--- config.mk ---
export PLATFORM = asap7
export DESIGN_NAME = ifu_fetch
export DESIGN_NICKNAME = d
export VERILOG_FILES = /design/src/rtl/ifu_pkg.sv /design/src/rtl/eop_dec.sv /design/src/rtl/ifu_fetch.sv
export SDC_FILE = /design/constraint.sdc
export NUM_CORES = 1
export LEC_CHECK = 0
export BUFFER_PORTS_ARGS = -buffer_cell BUFx4_ASAP7_75t_R
export CAP_MARGIN = 20
export CORE_ASPECT_RATIO = 0.75
export CORE_MARGIN = 1.5
export CORE_UTILIZATION = 48
export CORNER = TC
export CTS_BUF_LIST = BUFx16f_ASAP7_75t_R
export DETAILED_ROUTE_END_ITERATION = 6
export HOLD_SLACK_MARGIN = 6.0
export PLACE_DENSITY = 0.78
export SKIP_LAST_GASP = 1
export SYNTH_ARGS = -nofsm -noshare
export SYNTH_HDL_FRONTEND = slang
export SYNTH_SLANG_ARGS = --single-unit
--- constraint.sdc ---
# times in ps, capacitances in fF
create_clock -name clk -period 383 [get_ports clk]
set_input_delay 38.3 -clock clk [delete_from_list [all_inputs] [get_ports clk]]
set_output_delay 38.3 -clock clk [all_outputs]
set_load 1 [all_outputs]
--- src/rtl/ifu_pkg.sv ---
// Shared definitions for the instruction fetch unit: FSM encodings, immediate
// extension modes, the opcodes that select them, and the default boot address.
package ifu_pkg;

    typedef enum logic [1:0] {
        IDLE  = 2'd0,
        FETCH = 2'd1,
        HOLD  = 2'd2
    } fetch_state_t;

    localparam logic [1:0] EOP_SIGN  = 2'b00;
    localparam logic [1:0] EOP_ZERO  = 2'b01;
    localparam logic [1:0] EOP_UPPER = 2'b10;
    localparam logic [1:0] EOP_SHL2  = 2'b11;

    localparam logic [5:0] OP_BEQ  = 6'b000100;
    localparam logic [5:0] OP_BNE  = 6'b000101;
    localparam logic [5:0] OP_ANDI = 6'b001100;
    localparam logic [5:0] OP_ORI  = 6'b001101;
    localparam logic [5:0] OP_XORI = 6'b001110;
    localparam logic [5:0] OP_LUI  = 6'b001111;

    localparam logic [31:0] RESET_PC_DEFAULT = 32'h0000_3000;

endpackage

--- src/rtl/eop_dec.sv ---
// Immediate extension mode decode from the primary opcode.
// Latency: combinational. Backpressure: none, pure function of opcode.
// Unlisted opcodes fall back to plain sign extension.
module eop_dec
    import ifu_pkg::*;
(
    input  logic [5:0] opcode,
    output logic [1:0] eop
);

    always_comb begin
        eop = EOP_SIGN;
        case (opcode)
            OP_LUI:                   eop = EOP_UPPER;
            OP_ANDI, OP_ORI, OP_XORI: eop = EOP_ZERO;
            OP_BEQ, OP_BNE:           eop = EOP_SHL2;
            default:                  eop = EOP_SIGN;
        endcase
    end

endmodule

--- src/rtl/ifu_fetch.sv ---
// Instruction fetch: issues word fetches, holds the returned word for decode.
// Latency: one cycle from accepted imem response to instr_valid.
// Backpressure: stall keeps the held word in HOLD; redirect overrides stall.
module ifu_fetch
    import ifu_pkg::*;
#(
    parameter int                 ADDR_W   = 32,
    parameter logic [ADDR_W-1:0]  RESET_PC = ADDR_W'(RESET_PC_DEFAULT)
) (
    input  logic              clk,
    input  logic              reset,
    output logic              imem_req,
    output logic [ADDR_W-1:0] imem_addr,
    input  logic              imem_rdy,
    input  logic [31:0]       imem_rdata,
    input  logic              stall,
    input  logic              redirect,
    input  logic [ADDR_W-1:0] npc,
    output logic [31:0]       instr,
    output logic [ADDR_W-1:0] pc,
    output logic              instr_valid,
    output logic [15:0]       imm,
    output logic [1:0]        EOp
);

    fetch_state_t      state, state_nxt;
    logic [ADDR_W-1:0] fetch_addr, fetch_addr_nxt;
    logic [ADDR_W-1:0] npc_aligned;
    logic              valid_nxt;
    logic              load_ir;

    // Low address bits of a redirect target are dropped, never trusted.
    assign npc_aligned = npc & ~ADDR_W'(3);

    always_ff @(posedge clk or posedge reset) begin
        if (reset) begin
            state       <= IDLE;
            fetch_addr  <= RESET_PC;
            instr       <= '0;
            pc          <= RESET_PC;
            instr_valid <= 1'b0;
        end else begin
            state       <= state_nxt;
            fetch_addr  <= fetch_addr_nxt;
            instr_valid <= valid_nxt;
            if (load_ir) begin
                instr <= imem_rdata;
                pc    <= fetch_addr;
            end
        end
    end

    always_comb begin
        state_nxt      = state;
        fetch_addr_nxt = fetch_addr;
        valid_nxt      = instr_valid;
        load_ir        = 1'b0;
        case (state)
            IDLE: begin
                state_nxt      = FETCH;
                fetch_addr_nxt = RESET_PC;
            end
            FETCH: begin
                // A response landing in the same cycle as a redirect is stale.
                if (redirect) begin
                    fetch_addr_nxt = npc_aligned;
                end else if (imem_rdy) begin
                    load_ir   = 1'b1;
                    valid_nxt = 1'b1;
                    state_nxt = HOLD;
                end
            end
            HOLD: begin
                if (redirect) begin
                    fetch_addr_nxt = npc_aligned;
                    valid_nxt      = 1'b0;
                    state_nxt      = FETCH;
                end else if (!stall) begin
                    fetch_addr_nxt = pc + ADDR_W'(4);
                    valid_nxt      = 1'b0;
                    state_nxt      = FETCH;
                end
            end
            default: begin
                state_nxt = IDLE;
            end
        endcase
    end

    assign imem_req  = (state == FETCH);
    assign imem_addr = fetch_addr;
    assign imm       = instr[15:0];

    eop_dec u_eop_dec (
        .opcode (instr[31:26]),
        .eop    (EOp)
    );

endmodule

==> PnR_summary.wiki, run 1 <==
{| class="wikitable"
! Metric !! Value
|-
| Maximum number of pins on one net before global-route repair || 66
|-
| WS Path Type || reg -> reg
|-
| Count leader, synth || INVx1
|-
| Run status || finished clean
|-
| N_diodes || 0
|-
| Hold buffer count at cts || 0
|-
| Remaining Overflow, GRT || 0
|-
| Clock latency of the later-clocked register in the worst-skew pair || around 50 ps
|-
| Xor and xnor area share after synthesis || 2.54%
|-
| Number of instances in the synthesized netlist || between 500 and 600
|-
| Kind of end point of the critical path || flip-flop
|-
| Y dimension of the die || 14.0 um
|-
| Ratio of cells with drive above 1 in the final layout || 43.1%
|-
| Residual DRC || 0
|-
| TritonCTS Buffers || 9
|-
| Total Die Area || roughly 250 um^2
|-
| H-tree lvl count || 3
|-
| Detailed placer's ending HPWL || 1410 um
|-
| Worst-case clock buffer depth || 2
|-
| Sinks on the clock net || a little under 100
|-
| Peak VDD IR || 0.00528 V
|-
| Share of the clock period used by the worst path || 89.9%
|-
| Core outline area || 157 um^2
|-
| Placed cell area || 100 um^2
|-
| Area leader, netlist || DFFASRHQNx1
|-
| Number of filler cells placed in the layout || 798
|-
| Quantity of gates resized following cts || 0
|-
| Min cycle time layout || 344 ps
|-
| Cell with the largest stage delay on the worst path || DFFASRHQNx1
|-
| Power per Cell Area || about 12,000 nW/um^2
|-
| Non-Filler Cell Area, Final || 104 um^2
|-
| Routed via count divided by cell count || 6.75
|-
| Area Growth Syn to Fin || 35.0%
|-
| Number of DRC violations after detailed-routing iteration 0 || approximately 140
|-
| Final nets || 874
|-
| First-pass GRT wire length || 2970 um
|-
| Max transition margin || 33.8%
|-
| Post-detailed-route wirelength per cell || 2.11 um
|-
| Post-CTS Setup Bufs || 0
|-
| TritonCTS clock tree || done
|-
| Buffers & Inverters on Critical Path || 1
|-
| Count of standard-cell rows || 40
|-
| Type of element launching the critical path || flip-flop
|-
| Fin Setup TNS || 0 ps
|-
| Root cell of the clock tree || BUFx16f
|-
| Die width || 17.6 um
|-
| Critical path, cell by cell || OR4x1 -> OR5x1 -> BUFx3 -> OR4x1 -> XNOR2x1 -> AO221x1
|-
| Adder-cell area share of the yosys netlist || 0%
|-
| Post-Syn Area per Cell || roughly 0.14 um^2
|-
| Ys flop type || DFFASRHQNx1
|-
| Sequential share of the synthesized area || 48.7%
|-
| Post-synthesis cell area || 77.0 um^2
|-
| Total via count in the routed design || around 6,000
|-
| Number of global-route vias before repair || roughly 5,600
|-
| Most frequent cell on the critical path || OR4x1
|-
| Flip-flop and latch count after synthesis || 99
|-
| Final hold violation count || 0
|-
| Data required time at the worst endpoint || 425 ps
|-
| Hold Path Class || in -> reg
|-
| Delay of the slowest cell on the worst path || approximately 76 ps
|-
| Top cells by count, synth || INVx1 (105), DFFASRHQNx1 (99), OA21x2 (80)
|-
| Cell types occupying the most area after synthesis || DFFASRHQNx1 (49%), OA21x2 (11%), INVx1 (6.0%)
|-
| Number of top-level design ports || 185
|-
| Max Clock Skew || 4.54 ps
|-
| Maximum net fanout on the critical path || 15
|-
| Routability Congestion || roughly 0.60
|-
| Compound-Gate Fraction of Synth Area || 21.5%
|-
| First-pass DRT Iterations || 4
|-
| Transition time at the pin with the least slew margin || 212 ps
|-
| Number of endpoints failing setup at the final stage || 0
|-
| Routed WL || 1880 um
|-
| Port-buffer cells || 182
|-
| Maxcap violations || 0
|-
| Netlist cell types || 30
|-
| Clock input transition at the sequential cells of the worst setup and hold paths || 13 ps
|-
| Area fraction of the dominant cell type after synthesis || between 40 and 50%
|-
| Combinational family with the most area after synthesis || compound AO/OA/AOI/OAI gates
|-
| Total number of yosys warnings || 1
|-
| Async S/R FF share, synth || 100%
|-
| Arrival time worst endpoint || 386 ps
|-
| Setup repair after global routing missed its margin || no
|-
| Gate family responsible for the most delay along the worst path || simple AND/OR/NAND/NOR gates
|-
| Leakage Power || 0.0771 uW
|-
| Maximum frequency from static timing analysis || around 2900 MHz
|-
| Detail Route Antenna Nets || 0
|-
| Starting utilization of the core area || 48.9%
|-
| Simple-gate share of the synthesized area || 16.7%
|-
| Total global routing track utilization || 9.35%
|-
| Pins Over Slew Limit || 0
|}
final timing paths:
kind                                      startpoint  slack (ps)                   endpoint  depth (start not counted)
min reg2reg                imem_addr[12]$_DFFE_PP1P_          57  imem_addr[12]$_DFFE_PP1P_                          1
max in group asynchronous                      reset         225      instr[17]$_DFFE_PP0P_                          3
min in group asynchronous                      reset          29      instr[12]$_DFFE_PP0P_                          2
max reg2reg                       pc[10]$_DFFE_PP0P_          39  imem_addr[25]$_DFFE_PP0P_                          6
min                                            stall          21       state[1]$_DFFE_PP0P_                          2
max                               pc[10]$_DFFE_PP0P_          39  imem_addr[25]$_DFFE_PP0P_                          6
area by class of cell:
class	count	area, um^2	share of cell area [%]
timing repair buffer	196	19.9	19.2
multi-input combinational	295	31.3	30.1
clock inverter	7	1.04	0.996
tap	80	2.33	2.24
inverter	105	4.62	4.45
tie	99	4.33	4.16
clock buffer	9	2.89	2.78
sequential	99	37.5	36.1
state kept, by name (all words and copies together) (netlist names):
register and cells:
instr_valid 1, instr 32, pc 32, imem_addr 32, state 2
layout by cell type (no fill, tap or decap), types with 6 or more instances in the layout:
cell and count:
OR2x2 38, OR4x1 8, TIEHIx1 99, AND3x1 9, BUFx3 12, INVx1 104
AO21x1 10, AO32x1 11, NAND2x1 48, BUFx16f 9, OA21x2 80, DFFASRHQNx1 99
BUFx4 182, OR3x1 21, XNOR2x2 9, AOI21x1 6, OAI21x1 10, AO221x1 14
power by group:
part | internal [uW] | switching [uW]
registers | 393 | 72.1
clock network | 170 | 129
logic | 309 | 221
total | 872 | 422
worst register-to-register path, stage by stage (launching register included):
cell	delay [ps]
DFFASRHQNx1	76
OR4x1	58
OR5x1	50
BUFx3	35
OR4x1	64
XNOR2x1	27
AO221x1	29
kinds of logic (layout without fill, tap and decap cells):
logic type / count (synthesis) / after routing
buffers and inverters: 152 / 317
XOR/XNOR: 12 / 12
AO/OA/AOI/OAI: 144 / 144
other: 1 / 99
flip-flops: 99 / 99
AND/OR/NAND/NOR: 139 / 139
stage by stage:
stage	setup WS [ps]	instances	utilization, %	power, uW	hold slack [ps]
finish	38.8	890	66.0	1290	20.7
global route	31.3	890	66.0	1340	20.6
CTS	44.0	890	66.0	1300	19.0
detailed placement	44.4	874	63.5	1000	57.4
global placement	46.3	874	63.5	995	57.0
floorplan	62.5	645	-	788	46.2
layer usage:
| layer | routed length (um) | vias up | GRT usage (%) | share of wire [%] |
|---|---|---|---|---|
| M1 | - | 2185 | - | - |
| M2 | 704 | 3226 | 22.1 | 37 |
| M3 | 859 | 479 | 17.9 | 46 |
| M4 | 229 | 117 | 3.42 | 12 |
| M5 | 87 | 0 | 2.53 | 4.6 |
| M6 | 0 | 0 | 0 | 0 |
| M7 | 0 | - | 0 | 0 |
(Power assumes the default switching activity.)
==> inputs of run 2 (changes only) <==
SYNTH_HIERARCHICAL = 1   (was unset)
SYNTH_MINIMUM_KEEP_SIZE = 0   (was unset)
==> PnR_summary.wiki, run 2 <==
{| class="wikitable"
! Metric !! Value
|-
| Die width || 17.7 um (+0.37%)
|-
| Maximum net fanout on the critical path || 7 (-8)
|-
| Final hold violation count || 0 (unchanged)
|-
| Min cycle time layout || 328 ps (-16.1 ps)
|-
| N_diodes || 0 (unchanged)
|-
| Flip-flop and latch count after synthesis || 99 (unchanged)
|-
| Highest-count cells in the layout ignoring fill and taps || BUFx4 (182), INVx1 (106), DFFASRHQNx1 (99), TIEHIx1 (99), OA21x2 (81)
|-
| Maximum frequency from static timing analysis || 3050 MHz (+4.9%)
|-
| Arrival time worst endpoint || 356 ps (-29 ps)
|-
| Count leader, synth || INVx1
|-
| Y dimension of the die || 14.0 um (+0.36%)
|-
| Total via count in the routed design || 6,101 (+1.6%)
|-
| Buffers & Inverters on Critical Path || 1 (unchanged)
|-
| Final nets || 885 (+1.3%)
|-
| Worst-case clock buffer depth || 2 (unchanged)
|-
| Leakage Power || 0.0777 uW (+0.81%)
|-
| Detail Route Antenna Nets || 0 (unchanged)
|-
| Number of DRC violations after detailed-routing iteration 0 || 92 (-33%)
|-
| First-pass DRT Iterations || 4 (unchanged)
|-
| Data required time at the worst endpoint || 411 ps (-13 ps)
|-
| Setup repair after global routing missed its margin || no
|-
| Starting utilization of the core area || 49.2% (+0.26 points)
|-
| Root cell of the clock tree || BUFx16f
|-
| Hold buffer count at cts || 0 (unchanged)
|-
| Area fraction of the dominant cell type after synthesis || 48.3% (-0.44 points)
|-
| Delay of the slowest cell on the worst path || 73 ps (-3 ps)
|-
| Quantity of gates resized following cts || 0 (unchanged)
|-
| Hold Path Class || in -> reg
|-
| Gate family responsible for the most delay along the worst path || simple AND/OR/NAND/NOR gates
|-
| Max Clock Skew || 3.97 ps (-0.566 ps)
|-
| Post-detailed-route wirelength per cell || 2.17 um (+2.4%)
|-
| WS Path Type || reg -> reg
|-
| Critical path, cell by cell || OR5x1 -> OR4x2 -> BUFx3 -> OR2x2 -> OA211x2 -> NOR3x1
|-
| Max transition margin || 37.4% (+3.6 points)
|-
| Detailed placer's ending HPWL || 1470 um (+3.9%)
|-
| Area leader, netlist || DFFASRHQNx1
|-
| Peak VDD IR || 0.00450 V (-15%)
|-
| Number of top-level design ports || 185 (unchanged)
|-
| Routed via count divided by cell count || 6.79 (+0.55%)
|-
| First-pass GRT wire length || 3060 um (+2.7%)
|-
| H-tree lvl count || 3 (unchanged)
|-
| Total global routing track utilization || 9.53% (+0.18 points)
|-
| Netlist cell types || 34 (+13%)
|-
| Area Growth Syn to Fin || 33.3%
|-
| Kind of end point of the critical path || flip-flop
|-
| Core outline area || 158 um^2 (+0.37%)
|-
| Pins Over Slew Limit || 0 (unchanged)
|-
| TritonCTS Buffers || 9 (unchanged)
|-
| Number of endpoints failing setup at the final stage || 0 (unchanged)
|-
| Placed cell area || 100 um^2 (+0.32%)
|-
| Post-Syn Area per Cell || 0.138 um^2 (-2.0%)
|-
| Share of the clock period used by the worst path || 85.7% (-4.2 points)
|-
| TritonCTS clock tree || done
|-
| Power per Cell Area || 12,300 nW/um^2 (-1.0%)
|-
| Maxcap violations || 0 (unchanged)
|-
| Sequential share of the synthesized area || 48.3% (-0.44 points)
|-
| Total number of yosys warnings || 33 (+32)
|-
| Post-CTS Setup Bufs || 0 (unchanged)
|-
| Transition time at the pin with the least slew margin || 200 ps (-11.6 ps)
|-
| Clock latency of the later-clocked register in the worst-skew pair || 49 ps (about the same)
|-
| Number of global-route vias before repair || 5,644 (+1.5%)
|-
| Ys flop type || DFFASRHQNx1
|-
| Type of element launching the critical path || flip-flop
|-
| Remaining Overflow, GRT || 0 (unchanged)
|-
| Port-buffer cells || 182 (unchanged)
|-
| Number of instances in the synthesized netlist || 563 (+2.9%)
|-
| Post-synthesis cell area || 77.7 um^2 (+0.91%)
|-
| Fin Setup TNS || 0 ps (unchanged)
|-
| Total Die Area || 248 um^2 (+0.73%)
|-
| Cell with the largest stage delay on the worst path || DFFASRHQNx1
|-
| Ratio of cells with drive above 1 in the final layout || 43.1% (about the same)
|-
| Cell types occupying the most area after synthesis || DFFASRHQNx1 (48%), OA21x2 (11%), INVx1 (6.0%)
|-
| Residual DRC || 0 (unchanged)
|-
| Clock input transition at the sequential cells of the worst setup and hold paths || 12 ps (about the same)
|-
| Most common cell after layout, fill and taps aside || BUFx4
|-
| Count of standard-cell rows || 40 (unchanged)
|-
| Run status || finished clean
|-
| Sinks on the clock net || 99 (unchanged)
|-
| Routability Congestion || 0.556 (-6.7%)
|-
| Maximum number of pins on one net before global-route repair || 70 (+6.1%)
|-
| Top cells by count, synth || INVx1 (106), DFFASRHQNx1 (99), OA21x2 (81)
|-
| Routed WL || 1950 um (+3.5%)
|-
| Non-Filler Cell Area, Final || 104 um^2 (-0.39%)
|-
| Async S/R FF share, synth || 100% (unchanged)
|}
run 2: changes by cell type after synthesis, sizes merged, moves of 3 or more:
cell   change
AO32       -5
AND3       +9
NAND2      -5
AO21       +4
OA31       -4
AOI22      -3
OA211      +3
NOR2       +7
AO22       +4
AND2       +3
run 2: path summary, 6_finish.rpt:
check                      depth (start not counted)                        end                       from  slack (ps)
max                                                6  imem_addr[31]$_DFFE_PP0P_         pc[12]$_DFFE_PP1P_          55
min                                                3  imem_addr[24]$_DFFE_PP0P_                    npc[24]          23
min in group asynchronous                          2      instr[28]$_DFFE_PP0P_                      reset          30
min reg2reg                                        1  imem_addr[24]$_DFFE_PP0P_  imem_addr[24]$_DFFE_PP0P_          57
max reg2reg                                        6  imem_addr[31]$_DFFE_PP0P_         pc[12]$_DFFE_PP1P_          55
max in group asynchronous                          3  imem_addr[29]$_DFFE_PP0P_                      reset         232
run 2: power by group:
group	internal, uW	total (uW)	switching (uW)
Combinational	312	534	222
Sequential	393	462	69.4
Clock	165	280	115
run 2: kinds of logic after synthesis:
family / synth area share [%]
other: 0.0563
DFF: 48.3
xor gates and xnor gates: 2.48
and+or+nand+nor: 17.8
buffers and inverters: 10.7
AOI/OAI and AO/OA: 20.6
run 2: metal layers:
metal / track usage (%) / wire length, um / vias up
M1: - / - / 2220
M2: 21.3 / 692 / 3265
M3: 17.4 / 867 / 476
M4: 4.79 / 266 / 140
M5: 3.71 / 120 / 0
M6: 0 / 0 / 0
M7: 0 / 0 / -
run 2: worst reg2reg max path: stages, from the launching register on:
cell,delay (ps)
DFFASRHQNx1,73
OR5x1,60
OR4x2,62
BUFx3,35
OR2x2,31
OA211x2,34
NOR3x1,13
run 2: through the flow:
stage	setup slack (ps)	std cells	hold WS (ps)	total power [uW]	util [%]
floorplan	67.9	661	46.2	790	-
global placement	61.2	885	57.4	996	63.5
detailed placement	58.3	885	57.6	1000	63.5
CTS	57.6	899	21.3	1280	65.5
global route	49.7	899	23.3	1320	65.5
finish	54.8	899	22.6	1280	65.5
run 2: area by class of cell:
cell class / count / area [um^2]
Tie cell: 99 / 4.33
Clock buffer: 9 / 2.89
Fill cell: 820 / 54.5
Inverter: 106 / 4.67
Clock inverter: 5 / 0.306
Tap cell: 80 / 2.33
Sequential cell: 99 / 37.5
Multi-Input combinational cell: 308 / 31.8
Timing Repair Buffer: 193 / 19.7
==> inputs of run 3 (changes only) <==
CORE_MARGIN = 1   (was 1.5)
REMOVE_ABC_BUFFERS = 1   (was unset)
==> PnR_summary.wiki, run 3 (synthesis gave the netlist of run 2 again) <==
{| class="wikitable"
! Metric !! Value
|-
| Max transition margin || 36.3% (-1.1 points)
|-
| Worst-case clock buffer depth || 2 (unchanged)
|-
| Maximum net fanout on the critical path || 7 (unchanged)
|-
| Maxcap violations || 0 (unchanged)
|-
| Core outline area || 158 um^2 (unchanged)
|-
| Count of standard-cell rows || 40 (unchanged)
|-
| Instance count on the critical path || 6 (unchanged)
|-
| Maximum number of pins on one net before global-route repair || 70 (unchanged)
|-
| Number of top-level design ports || 185 (unchanged)
|-
| Total via count in the routed design || 6,086 (-0.25%)
|-
| Number of endpoints failing setup at the final stage || 0 (unchanged)
|-
| Clock input transition at the sequential cells of the worst setup and hold paths || 13 ps (about the same)
|-
| Remaining Overflow, GRT || 0 (unchanged)
|-
| Number of global-route vias before repair || 5,841 (+3.5%)
|-
| Die width || 16.7 um (-5.7%)
|-
| Delay of the slowest cell on the worst path || 76 ps (+2 ps)
|-
| Cell with the largest stage delay on the worst path || DFFASRHQNx1
|-
| Pre-CTS worst setup slack || 55.5 ps (-2.82 ps)
|-
| Final hold violation count || 0 (unchanged)
|-
| Worst R2R End || imem_addr[18]$_DFFE_PP0P_
|-
| Reg2Reg Depth || 6 (unchanged)
|-
| Clock latency of the later-clocked register in the worst-skew pair || 49 ps (about the same)
|-
| Power, Total || 1290 uW (+0.99%)
|-
| Y dimension of the die || 13.0 um (-7.1%)
|-
| GR Util M4 || 4.02% (-0.77 points)
|-
| Peak VDD IR || 0.00467 V (+3.7%)
|-
| Starting utilization of the core area || 49.2% (unchanged)
|-
| Total routed wire length on the M2 layer || 639 um (-7.7%)
|-
| Flip-flop and latch area || 37.5 um^2 (unchanged)
|-
| TritonCTS Buffers || 9 (unchanged)
|-
| First-pass DRT Iterations || 4 (unchanged)
|-
| Routed via count divided by cell count || 6.75 (-0.47%)
|-
| Routed WL || 1820 um (-6.6%)
|-
| Hold buffer count at cts || 0 (unchanged)
|-
| Arrival time worst endpoint || 375 ps (+19 ps)
|-
| Ratio of cells with drive above 1 in the final layout || 43.4% (+0.26 points)
|-
| Most common cell after layout, fill and taps aside || BUFx4
|-
| Power per Cell Area || 12,400 nW/um^2 (+0.75%)
|-
| H-tree lvl count || 3 (unchanged)
|-
| Non-Filler Instances || 901 (+0.22%)
|-
| Maximum frequency from static timing analysis || 2990 MHz (-1.9%)
|-
| Non-Filler Cell Area, Final || 104 um^2 (+0.24%)
|-
| TritonCTS clock tree || done
|-
| Fin Setup TNS || 0 ps (unchanged)
|-
| Port-buffer cells || 182 (unchanged)
|-
| Data required time at the worst endpoint || 424 ps (+12 ps)
|-
| Post-CTS Setup Bufs || 0 (unchanged)
|-
| Critical path, cell by cell || OR5x1 -> OR4x2 -> BUFx3 -> OR3x1 -> AO32x1 -> OA21x2
|-
| WS Path Type || reg -> reg
|-
| Total Die Area || 217 um^2 (-12%)
|-
| Buffers & Inverters on Critical Path || 1 (unchanged)
|-
| First-pass GRT wire length || 2870 um (-6.2%)
|-
| M3 Resource Use GR || 19.8% (+2.4 points)
|-
| Max Clock Skew || 4.18 ps (+0.210 ps)
|-
| Area of the multi-input gates || 31.8 um^2 (unchanged)
|-
| Number of DRC violations after detailed-routing iteration 0 || 160 (+74%)
|-
| Detail Route Antenna Nets || 0 (unchanged)
|-
| Post-detailed-route wirelength per cell || 2.02 um (-6.8%)
|-
| Wire length on M4 || 207 um (-22%)
|-
| Gate family responsible for the most delay along the worst path || simple AND/OR/NAND/NOR gates
|-
| Crit path setup slack, layout || 48.3 ps (-6.49 ps)
|-
| Quantity of gates resized following cts || 0 (unchanged)
|-
| Number of placed cells counting well taps || 885 (unchanged)
|-
| Routability Congestion || 0.560 (+0.79%)
|-
| Highest-count cells in the layout ignoring fill and taps || BUFx4 (182), INVx1 (105), DFFASRHQNx1 (99), TIEHIx1 (99), OA21x2 (81)
|-
| N_diodes || 0 (unchanged)
|-
| Root cell of the clock tree || BUFx16f
|-
| Kind of end point of the critical path || flip-flop
|-
| Run status || finished clean
|-
| Type of element launching the critical path || flip-flop
|-
| Min cycle time layout || 335 ps (+6.49 ps)
|-
| Sinks on the clock net || 99 (unchanged)
|-
| M2 track demand over resource in global routing || 22.5% (+1.2 points)
|-
| Total global routing track utilization || 10.2% (+0.64 points)
|-
| Pins Over Slew Limit || 0 (unchanged)
|-
| Leakage Power || 0.0781 uW (+0.43%)
|-
| Detailed placer's ending HPWL || 1320 um (-9.8%)
|-
| Placed cell area || 100 um^2 (unchanged)
|-
| Final nets || 885 (unchanged)
|-
| GR peak layer || M2
|-
| M3 layer wire length in the routed design || 859 um (-0.92%)
|-
| Residual DRC || 0 (unchanged)
|-
| Worst setup slack for register-to-register paths || 48 ps (-6 ps)
|-
| Hold Path Class || in -> async
|-
| Area Growth Syn to Fin || 33.6%
|-
| Startpoint of the worst register-to-register path || pc[8]$_DFFE_PP0P_
|-
| Transition time at the pin with the least slew margin || 204 ps (+3.67 ps)
|-
| Setup repair after global routing missed its margin || no
|-
| Number of filler cells placed in the layout || 797 (-2.8%)
|-
| Share of the clock period used by the worst path || 87.4% (+1.7 points)
|}
run 3: through the flow:
stage | hold slack (ps) | util [%]
2_1_floorplan | 46.3 | -
3_3_place_gp | 57.3 | 63.5
3_5_place_dp | 57.5 | 63.5
4_1_cts | 21.4 | 65.7
5_1_grt | 22.5 | 65.7
6_report | 20.4 | 65.7
run 3: area by class of cell:
class / instances / share of cell area (%)
multi-input combinational: 308 / 30.6
sequential: 99 / 36.2
tap: 80 / 2.25
timing repair buffer: 193 / 19.0
inverter: 106 / 4.49
tie: 99 / 4.17
clock inverter: 7 / 0.534
clock buffer: 9 / 2.78
run 3: worst max path at each step:
stage	startpoint	endpoint	slack, ps
floorplan	state[1]$_DFFE_PP0P_	instr[0]$_DFFE_PP0P_	-128
global placement	pc[8]$_DFFE_PP0P_	imem_addr[24]$_DFFE_PP0P_	59
detailed placement	pc[8]$_DFFE_PP0P_	imem_addr[31]$_DFFE_PP0P_	56
CTS	pc[8]$_DFFE_PP0P_	imem_addr[18]$_DFFE_PP0P_	52
global route	pc[8]$_DFFE_PP0P_	imem_addr[18]$_DFFE_PP0P_	45
finish	pc[8]$_DFFE_PP0P_	imem_addr[18]$_DFFE_PP0P_	48
run 3: power breakdown:
| group | switching (uW) | internal (uW) | total (uW) |
|---|---|---|---|
| Clock | 127 | 169 | 296 |
| Combinational | 219 | 312 | 531 |
| Sequential | 70.0 | 392 | 463 |
run 3: metal layers:
metal / share of wire, % / vias up
M5: 6.1 / 0
M2: 35 / 3304
M7: 0 / -
M4: 11 / 129
M1: - / 2222
M3: 47 / 431
M6: 0 / 0
